$ cat src/rtl/wb_writeback_unit.sv
// wb_writeback_unit: MEM/WB pipeline register with load extraction, writeback source select and optional retire counter
// Ports:
//   Clk, Rst            single rising-edge clock, asynchronous active-high reset
//   In_Valid/Stall/Flush slot valid, hold-stage, kill-incoming-slot controls
//   RegWrite/WriteReg   destination write enable and register index
//   MemToReg            source: 0=ALUResult 1=load data 2=PC 3=zero
//   LoadType/ByteOffset load width/sign and byte address of the load
//   ALUResult/ReadData/PC candidate writeback sources
//   WB_Valid, RegWrite_Out, WriteReg_Out, MemToReg_Out  registered writeback outputs
//   RetireCount         retired-instruction counter, only when WB_RETIRE_COUNT_EN is defined
module wb_writeback_unit #(
  parameter int DATA_W = 32,
  parameter int REG_AW = 5
) (
  input  logic              Clk,
  input  logic              Rst,
  input  logic              In_Valid,
  input  logic              Stall,
  input  logic              Flush,
  input  logic              RegWrite,
  input  logic [REG_AW-1:0] WriteReg,
  input  logic [1:0]        MemToReg,
  input  logic [2:0]        LoadType,
  input  logic [1:0]        ByteOffset,
  input  logic [DATA_W-1:0] ALUResult,
  input  logic [DATA_W-1:0] ReadData,
  input  logic [DATA_W-1:0] PC,
  output logic              WB_Valid,
  output logic              RegWrite_Out,
  output logic [REG_AW-1:0] WriteReg_Out,
  output logic [DATA_W-1:0] MemToReg_Out
`ifdef WB_RETIRE_COUNT_EN
  ,
  output logic [31:0]       RetireCount
`endif
);
  logic [7:0]        byte_d;
  logic [15:0]       half_d;
  logic [DATA_W-1:0] load_d;
  logic [DATA_W-1:0] wb_d;
  logic              reg_write_q;
  assign byte_d = ReadData[{ByteOffset, 3'b000} +: 8];
  // Halfword loads ignore ByteOffset[0]: misaligned halves read the aligned half.
  assign half_d = ReadData[{ByteOffset[1], 4'b0000} +: 16];
  always_comb begin
    load_d = (LoadType == 3'd1) ? {{(DATA_W-8){byte_d[7]}}, byte_d} :
             (LoadType == 3'd2) ? {{(DATA_W-8){1'b0}}, byte_d} :
             (LoadType == 3'd3) ? {{(DATA_W-16){half_d[15]}}, half_d} :
             (LoadType == 3'd4) ? {{(DATA_W-16){1'b0}}, half_d} :
             ReadData;
    wb_d = (MemToReg == 2'd0) ? ALUResult :
           (MemToReg == 2'd1) ? load_d :
           (MemToReg == 2'd2) ? PC : '0;
  end
  always_ff @(posedge Clk or posedge Rst) begin
    if (Rst) begin
      WB_Valid     <= 1'b0;
      reg_write_q  <= 1'b0;
      WriteReg_Out <= '0;
      MemToReg_Out <= '0;
    end else begin
      if (Flush) WB_Valid <= 1'b0;
      else if (!Stall) WB_Valid <= In_Valid;
      if (!Stall) begin
        reg_write_q  <= RegWrite;
        WriteReg_Out <= WriteReg;
        MemToReg_Out <= wb_d;
      end
    end
  end
  // Register 0 is hardwired to zero, so writes to it never reach the file.
  assign RegWrite_Out = WB_Valid & reg_write_q & (|WriteReg_Out);
`ifdef WB_RETIRE_COUNT_EN
  // The occupant retires when the stage advances; a flush only kills the incoming slot.
  always_ff @(posedge Clk or posedge Rst) begin
    if (Rst) RetireCount <= '0;
    else if (WB_Valid && !Stall) RetireCount <= RetireCount + 32'd1;
  end
`endif
endmodule

$ cat config.mk
export PLATFORM = ihp-sg13g2
export DESIGN_NAME = wb_writeback_unit
export DESIGN_NICKNAME = d
export VERILOG_FILES = /design/src/rtl/wb_writeback_unit.sv
export SDC_FILE = /design/constraint.sdc
export NUM_CORES = 1
export LEC_CHECK = 0
export BUFFER_PORTS_ARGS = -buffer_cell sg13g2_buf_2
export CAP_MARGIN = 15
export CORE_MARGIN = 20
export CORE_UTILIZATION = 30
export CTS_CLUSTER_DIAMETER = 80
export DETAILED_ROUTE_END_ITERATION = 6
export HOLD_SLACK_MARGIN = 0.08
export PLACE_DENSITY = 0.57
export SLEW_MARGIN = 25
export SYNTH_ARGS = -nofsm -noshare
export SYNTH_HDL_FRONTEND = slang
export SYNTH_SLANG_ARGS = --single-unit
$ cat constraint.sdc
create_clock -name Clk -period 1.43 [get_ports Clk]
set_clock_uncertainty 0.15 [all_clocks]
set_input_delay 0.0715 -clock Clk [delete_from_list [all_inputs] [get_ports Clk]]
set_output_delay 0.0715 -clock Clk [all_outputs]
set_load 0.01 [all_outputs]
==> results_dict.tcl, run 1 <==
set metrics [dict create \
    cp_cell_sequence "buf_2 > and2_1 > a22oi_1 > buf_4 > buf_1 > mux2_1 > dlygate4sd3_1 > nand2_1 > a22oi_1" \
    finalCriticalPeriod_ps 1400 \
    hold_path.class "in2reg" \
    worstPathMaxFanout 8 \
    yosys-top-cells-count "mux2_1, dfrbpq_1, nor2_1, o21ai_1, a21oi_1" \
    finalWirelength_um 18400 \
    initial_core_util_pct 31.3 \
    wire_per_inst_um 28.9 \
    layout.cells.non_filler 637 \
    syn_area_mm2 0.00535 \
    syn_area_per_cell_um2 16.3 \
    p_switching_w 0.000660 \
    clock_path_buffers 2 \
    n_antenna_cell 0 \
    synth_nets 442 \
    drt_first_pass_iters 4 \
    die_w_um 174 \
    clk_latency_ps 240 \
    first_iter_violations 166 \
    via_count 3633 \
    p_sw_share_pct 21.8 \
    cts_tree "done" \
    synth_seq_area_share_pct 35.7 \
    drc 0 \
    grt_first_pass_wirelength_um 26800 \
    setup_viol 0 \
    htree_num_levels 3 \
    numCtsBuffers 9 \
    avgViaCountPerCell 5.70 \
    status "finished clean" \
    pwr-share-seq_pct 54.3 \
    dp.cells 504 \
    area_delta_synth_final_pct 65.7 \
    drv_fanout 0 \
    ys_warn_count 1 \
    worst_path_largest_cell_delay_ps 380 \
    power_frac_comb_pct 29.2 \
    min_from "ReadData[31]" \
    synth_top_cell_by_area "dfrbpq_1" \
    worst-slew-pin-transition_ps 318 \
    ir_worst_vdd_v 0.00617 \
    worstSetupStartpoint "LoadType[2]" \
    timing.rr.start "WB_Valid" \
    crit_type "in2reg" \
    root_buffer "buf_4" \
    grt_usage_pct 7.95 \
    min_period_over_period_pct 97.8 \
    ys_ff_latch 39 \
    die_h_um 174 \
    cap_viol_max_count 0 \
    hpwl_um 13900 \
    cp_top_family "buffers and inverters" \
    clockPowerShare_pct 16.5 \
    synth_top_flop_cell "dfrbpq_1" \
    place_area_mm2 0.00676 \
    critPathArrivalTime_ps 1350 \
    power_w 0.00302 \
    cp-end-kind "register" \
    netlist_instances 328 \
    cp_data_required_time_ps 1390 \
    drive_gt1_share_pct 27.9 \
    core_mm2 0.0171 \
    p_leak_nw 585 \
    die_area_mm2 0.0301 \
    ant_nets 0 \
    synth_most_common_cell "mux2_1" \
    relSlewSlack_pct 87.3 \
    finalSetupTns_ps 0 \
    fin_area_mm2 0.00887 \
    port_buffers 152 \
    path_clk_slew_ps 40 \
    cpMaxStageDelayCell "dlygate4sd3_1" \
    synth.area.top_cells "dfrbpq_1, mux2_1, o21ai_1" \
    hold_violations 0 \
    crit_path_frequent_cell "a22oi_1" \
    synth_top_area_share_pct 35.7 \
    antenna_found_initial 0 \
    maxSlewViolCount 0 \
    p_int_w 0.00236 \
    yosysUniqueCellTypes 27 \
    num_io_pins 153 \
    tapCellCount 0 \
    cts_sinks 39 \
    fmax_mhz 715 \
    grt_max_degree 9 \
    cp-start-kind "input pin" \
    gp_congestion 0.576 \
    rsz0062_at_grt "true" \
    rows 34 \
    grt_overflow 0 \
    first_global_vias 3703 \
    nNetsFinal 752 \
    power.density_mw_per_mm2 341 \
    crit_buf_inv 4 \
]
==> final cells by class <==
type	instances	area, µm²
clock buffer	9	131
clock inverter	1	5.44
fill	1002	8220
inverter	25	136
multi-input combinational	234	2930
sequential	39	1910
timing repair buffer	329	3750
==> per-stage QoR <==
| step | hold WS [ps] | worst slack (ps) | util [%] |
|---|---|---|---|
| 4_1_cts | 32.2 | 13.9 | 50.3 |
| 5_1_grt | 80.2 | -17.9 | 51.9 |
| 6_report | 59.3 | 31.6 | 51.9 |
| 3_3_place_gp | 40.7 | 97.4 | 39.5 |
| 2_1_floorplan | -25.8 | 319 | - |
| 3_5_place_dp | 44.5 | 99.2 | 39.5 |
==> placed cells by master (no fill, tap or decap), types with 2 or more instances in the layout <==
cell / Yosys / routed
a21o_1: 2 / 2
a21oi_1: 29 / 29
a221oi_1: 16 / 16
a22oi_1: 26 / 26
and2_1: 3 / 3
buf_1: 14 / 49
buf_2: 7 / 161
buf_4: 4 / 12
dfrbpq_1: 39 / 39
dlygate4sd3_1: 0 / 116
inv_1: 25 / 26
mux2_1: 53 / 53
mux4_1: 8 / 8
nand2_1: 11 / 11
nand2b_1: 3 / 3
nor2_1: 38 / 38
nor3_2: 2 / 3
o21ai_1: 35 / 35
==> final timing paths <==
check,end,slack (ps),depth (start not counted)
min,MemToReg_Out[31],60,5
max in group asynchronous,MemToReg_Out[21],350,5
max,MemToReg_Out[3],30,9
min in group asynchronous,MemToReg_Out[11],420,3
min reg2reg,MemToReg_Out[8],150,2
max reg2reg,WB_Valid,440,3
==> metal layers <==
| metal | routed length, µm | part of all wire, % | vias up | global-route usage, % |
|---|---|---|---|---|
| Metal5 | 10 | 0.054 | - | 0 |
| Metal4 | 391 | 2.1 | 4 | 0 |
| Metal3 | 7500 | 41 | 83 | 11.7 |
| Metal2 | 10500 | 57 | 1691 | 21.3 |
| Metal1 | - | - | 1855 | - |
==> power by group through the flow <==
| stage | clock [W] | combinational (W) | sequential [W] |
|---|---|---|---|
| 5_1_grt | 0.000540 | 0.000956 | 0.00165 |
| 3_3_place_gp | 0 | 0.000633 | 0.00166 |
| 4_1_cts | 0.000500 | 0.000847 | 0.00164 |
| 3_5_place_dp | 0 | 0.000642 | 0.00166 |
| 6_report | 0.000499 | 0.000882 | 0.00164 |
| 2_1_floorplan | 0 | 0.000327 | 0.00167 |
==> registers in the layout, summed over array words and instances, names as in the netlist <==
| signal | flops |
|---|---|
| reg_write_q | 1 |
| MemToReg_Out | 32 |
| WriteReg_Out | 5 |
| WB_Valid | 1 |
==> worst min-delay path, stage by stage <==
cell and delay [ps]:
buf_2 80, a21oi_1 70, nor2_1 40, nor2_1 70
o21ai_1 60
==> timing repair <==
| item | 4_1_cts | 5_1_grt |
|---|---|---|
| hold buffers | 104 | 12 |
| endpoints found under the hold margin | 43 | 11 |
| setup buffers | 0 | 7 |
| resized for setup | 0 | 7 |
| setup endpoints to repair | 0 | 14 |
==> cells by family (layout without fill, tap and decap cells) <==
| kind of cell | after synthesis | in the layout | share of synthesized area (%) |
|---|---|---|---|
| AO/OA/AOI/OAI | 108 | 108 | 20.9 |
| XOR/XNOR | 1 | 1 | 0.271 |
| buffers and inverters | 55 | 364 | 9.73 |
| AND/OR/NAND/NOR | 64 | 64 | 9.67 |
| multiplexers | 61 | 61 | 23.7 |
| flip-flops | 39 | 39 | 35.7 |
No activity file was read; power rests on OpenSTA's default activity.
==> run 2, diff against run 1 <==
Settings changed: CELL_PAD_IN_SITES_DETAIL_PLACEMENT set to 0, CELL_PAD_IN_SITES_GLOBAL_PLACEMENT set to 1, PLACE_DENSITY 0.57 to 0.71.
==> results_dict.tcl, run 2 (synthesized netlist as in run 1, its figures left out) <==
set metrics [dict create \
    path_clk_slew_ps 50 \
    numCtsBuffers 9 \
    largest-register "MemToReg_Out" \
    initial_core_util_pct 31.3 \
    biggestRegsByFlops "MemToReg_Out (32), WriteReg_Out (5)" \
    cp_data_required_time_ps 1390 \
    cp_cell_sequence "buf_2 > nor2b_1 > a22oi_1 > buf_4 > mux2_1 > dlygate4sd3_1 > a221oi_1 > a21oi_1" \
    grt_usage_pct 7.79 \
    die_h_um 174 \
    die_w_um 174 \
    grt_max_degree 9 \
    worst_path_largest_cell_delay_ps 380 \
    first_iter_violations 152 \
    worstPathMaxFanout 7 \
    metal4_length_um 509 \
    fmax_mhz 712 \
    n_antenna_cell 0 \
    die_area_mm2 0.0301 \
    finalWirelength_um 17900 \
    cpMaxStageDelayCell "dlygate4sd3_1" \
    largest_reg_flops 32 \
    min_from "ReadData[27]" \
    grt_first_pass_wirelength_um 26400 \
    maxSlewViolCount 0 \
    drt_first_pass_iters 4 \
    tapCellCount 0 \
    ant_nets 0 \
    cts_tree "done" \
    rows 34 \
    cp-start-kind "input pin" \
    finalSetupTns_ps 0 \
    crit_type "in2reg" \
    clk_latency_ps 230 \
    route.top_layer_used "Metal4" \
    ff2ff_path_depth 3 \
    drive_gt1_share_pct 28.0 \
    crit_buf_inv 3 \
    drv_fanout 0 \
    status "finished clean" \
    cts_setup_buffers 0 \
    clock_path_buffers 2 \
    wl_metal3_um 7650 \
    drc 0 \
    relSlewSlack_pct 87.3 \
    antenna_found_initial 0 \
    p_leak_nw 600 \
    cp_top_family "buffers and inverters" \
    cp.depth 8 \
    htree_num_levels 3 \
    cap_viol_max_count 0 \
    avgViaCountPerCell 5.69 \
    timing.rr.start "WB_Valid" \
    port_buffers 152 \
    grt_overflow 0 \
    critPathArrivalTime_ps 1360 \
    layout_common_cells "buf_2, dlygate4sd3_1, mux2_1" \
    whs_endpoint "MemToReg_Out[27]" \
    area_delta_synth_final_pct 63.5 \
    hold_path_depth 5 \
    cp-end-kind "register" \
    min_period_over_period_pct 98.3 \
    power.density_mw_per_mm2 345 \
    root_buffer "buf_4" \
    nNetsFinal 736 \
    hold_violations 0 \
    reg2reg_slack_ps 460 \
    worst-slew-pin-transition_ps 317 \
    ir_worst_vdd_v 0.00736 \
    hold_path.class "in2reg" \
    cts_sinks 39 \
    reg2reg_to "WB_Valid" \
    wl_metal2_um 9760 \
    via_count 3536 \
    gp_congestion 0.594 \
    core_mm2 0.0171 \
    layout_commonest_cell "buf_2" \
    wire_per_inst_um 28.9 \
    hpwl_um 13700 \
    setup_viol 0 \
    first_global_vias 3608 \
    utilization_pct 51.2 \
    num_io_pins 153 \
    finalCriticalPeriod_ps 1410 \
]
-- run 2: cell count changes in the layout (fill, tap and decap cells not counted) --
cell	change
or2_1	+1
nor3_2	-1
buf_2	-4
buf_4	-1
nor3_1	+1
buf_1	-11
buf_8	+3
dlygate4sd3_1	-3
or2_2	-1
-- run 2: worst reg2reg max path: stages (launching register included) --
cell and delay, ps:
dfrbpq_1 200, nand2_1 60, a21oi_1 70, dlygate4sd3_1 370
-- run 2: final cells by class --
| class | instances | area [µm²] |
|---|---|---|
| Fill cell | 978 | 8340 |
| Clock buffer | 9 | 131 |
| Timing Repair Buffer | 313 | 3650 |
| Inverter | 25 | 136 |
| Multi-Input combinational cell | 234 | 2920 |
| Sequential cell | 39 | 1910 |
| Clock inverter | 1 | 5.44 |
-- run 2: what timing repair did --
item                                    CTS  global route
hold buffers                            102            11
hold endpoints to repair                 39            10
resized for setup                         0             6
endpoints found under the setup margin    0             5
-- run 2: worst max-delay path by stage --
stage                        startpoint          endpoint
after floorplan                     Rst   MemToReg_Out[0]
after global placement    ByteOffset[1]  MemToReg_Out[30]
after detailed placement  ByteOffset[1]   MemToReg_Out[3]
after CTS                   LoadType[2]   MemToReg_Out[9]
after global routing      ByteOffset[1]   MemToReg_Out[9]
final                     ByteOffset[1]   MemToReg_Out[9]
-- run 2: routing by layer --
layer	up-vias	GRT usage, %
Metal1	1824	-
Metal2	1623	20.2
Metal3	89	11.9
Metal4	0	0.0746
Metal5	-	0
-- run 2: metrics by stage --
step	instances	setup slack [ps]	area, µm²	hold slack [ps]	total power (W)
after floorplan	328	319	5350	-25.8	0.00200
after global placement	498	111	6740	40.9	0.00229
after detailed placement	498	73.2	6740	48.9	0.00230
after CTS	610	15.7	8540	41.4	0.00300
after global routing	621	-9.23	8750	80.4	0.00314
final	621	25.0	8750	56.5	0.00301
-- run 2: report_power, final --
group | switching (W) | internal, W | total, W
Clock | 0.000269 | 0.000233 | 0.000502
Sequential | 0.0000410 | 0.00160 | 0.00164
Combinational | 0.000345 | 0.000528 | 0.000873
Total | 0.000655 | 0.00236 | 0.00301
==> run 3, diff against run 2 <==
Settings changed: RECOVER_POWER set to 100.
==> results_dict.tcl, run 3 (synthesized netlist as in run 1, its figures left out) <==
set metrics [dict create \
    nNetsFinal 736 \
    htree_num_levels 3 \
    drv_fanout 0 \
    maxSlewViolCount 0 \
    grt_max_degree 9 \
    port_buffers 152 \
    worstPathMaxFanout 7 \
    die_w_um 174 \
    clockPowerShare_pct 16.8 \
    area_delta_synth_final_pct 62.1 \
    first_global_vias 3608 \
    first_iter_violations 141 \
    ant_nets 0 \
    finalCriticalPeriod_ps 1400 \
    via_count 3537 \
    tapCellCount 0 \
    layout_commonest_cell "buf_2" \
    numCtsBuffers 9 \
    path_clk_slew_ps 50 \
    clk_latency_ps 230 \
    seqCellArea_mm2 0.00191 \
    timing.rr.start "WB_Valid" \
    power_w 0.00299 \
    die_h_um 174 \
    place_area_mm2 0.00674 \
    hpwl_um 13700 \
    cts_tree "done" \
    pwr-share-seq_pct 54.8 \
    fmax_mhz 712 \
    setup_viol 0 \
    dp_slack_ps 73.2 \
    avgViaCountPerCell 5.70 \
    grt_usage_pct 7.79 \
    multi_input_area_mm2 0.00292 \
    die_area_mm2 0.0301 \
    largest_reg_flops 32 \
    critPathArrivalTime_ps 1360 \
    nFillCells 998 \
    relSlewSlack_pct 87.3 \
    antenna_found_initial 0 \
    worst-slew-pin-transition_ps 319 \
    hold_violations 0 \
    grt_first_pass_wirelength_um 26400 \
    initial_core_util_pct 31.3 \
    ir_worst_vdd_v 0.00731 \
    cts_sinks 39 \
    p_leak_nw 599 \
    biggestRegsByFlops "MemToReg_Out (32), WriteReg_Out (5)" \
    cp-start-kind "input pin" \
    p_sw_share_pct 21.8 \
    hold_path.class "in2reg" \
    core_mm2 0.0171 \
    num_io_pins 153 \
    drc 0 \
    p_switching_w 0.000653 \
    largest-register "MemToReg_Out" \
    clock_path_buffers 2 \
    reg2reg_slack_ps 460 \
    n_antenna_cell 0 \
    p_int_w 0.00234 \
    drt_first_pass_iters 4 \
    min_period_over_period_pct 98.2 \
    cap_viol_max_count 0 \
    gp_congestion 0.594 \
    root_buffer "buf_4" \
    setup_slack_ps 25.6 \
    finalWirelength_um 17900 \
    wire_per_inst_um 28.8 \
    layout_common_cells "buf_2, dlygate4sd3_1, buf_1" \
    crit_type "in2reg" \
    cp_data_required_time_ps 1390 \
    drive_gt1_share_pct 21.6 \
    power.density_mw_per_mm2 345 \
    worstSetupStartpoint "ByteOffset[1]" \
    fin_area_mm2 0.00867 \
    status "finished clean" \
    cp-end-kind "register" \
    grt_overflow 0 \
    min_from "ReadData[18]" \
    power_frac_comb_pct 28.4 \
    rows 34 \
]
[run 3: changes by cell type in the layout (fill, tap and decap cells not counted)]
cell and delta:
buf_2 -40, buf_1 +40
[run 3: area by class of cell]
type | count | area share, %
Clock inverter | 1 | 0.0627
Timing Repair Buffer | 313 | 41.2
Inverter | 25 | 1.57
Clock buffer | 9 | 1.51
Multi-Input combinational cell | 234 | 33.7
Sequential cell | 39 | 22.0
[run 3: metrics by stage]
step / TNS (ps) / std cells / utilization, % / hold WS [ps]
after CTS: 0 / 610 / 50.0 / 41.4
after floorplan: 0 / 328 / - / -25.8
after detailed placement: 0 / 498 / 39.4 / 48.9
after global placement: 0 / 498 / 39.4 / 40.9
after global routing: -9.24 / 621 / 50.8 / 82.6
final: 0 / 621 / 50.8 / 59.3
[run 3: what timing repair did]
| item | 4_1_cts | 5_1_grt |
|---|---|---|
| setup endpoints to repair | 0 | 5 |
| setup buffers | 0 | 0 |
| hold endpoints to repair | 39 | 10 |
| resized for setup | 0 | 6 |
| hold buffers | 102 | 11 |
[run 3: worst max-delay path, stage by stage]
cell	delay [ps]
buf_2	90
nor2b_1	90
a22oi_1	180
buf_4	190
mux2_1	160
dlygate4sd3_1	380
a221oi_1	150
a21oi_1	60
[run 3: power by group through the flow]
stage	Combinational, W	Clock (W)	Sequential (W)
after global placement	0.000636	0	0.00165
final	0.000850	0.000502	0.00164
after detailed placement	0.000643	0	0.00166
after floorplan	0.000327	0	0.00167
after global routing	0.000923	0.000550	0.00165
after CTS	0.000849	0.000515	0.00164
[run 3: path summary, 6_finish.rpt]
kind                       cells past startpoint                to
min in group asynchronous                      3   MemToReg_Out[2]
min reg2reg                                    2  MemToReg_Out[11]
max in group asynchronous                      3   MemToReg_Out[7]
max reg2reg                                    3          WB_Valid
max                                            8   MemToReg_Out[9]
min                                            5  MemToReg_Out[18]
[run 3: layer usage]
layer,vias up,GRT usage (%),wire (µm)
Metal1,1823,-,-
Metal2,1615,20.2,9690
Metal3,99,11.9,7600
Metal4,0,0.0746,574
Metal5,-,0,0
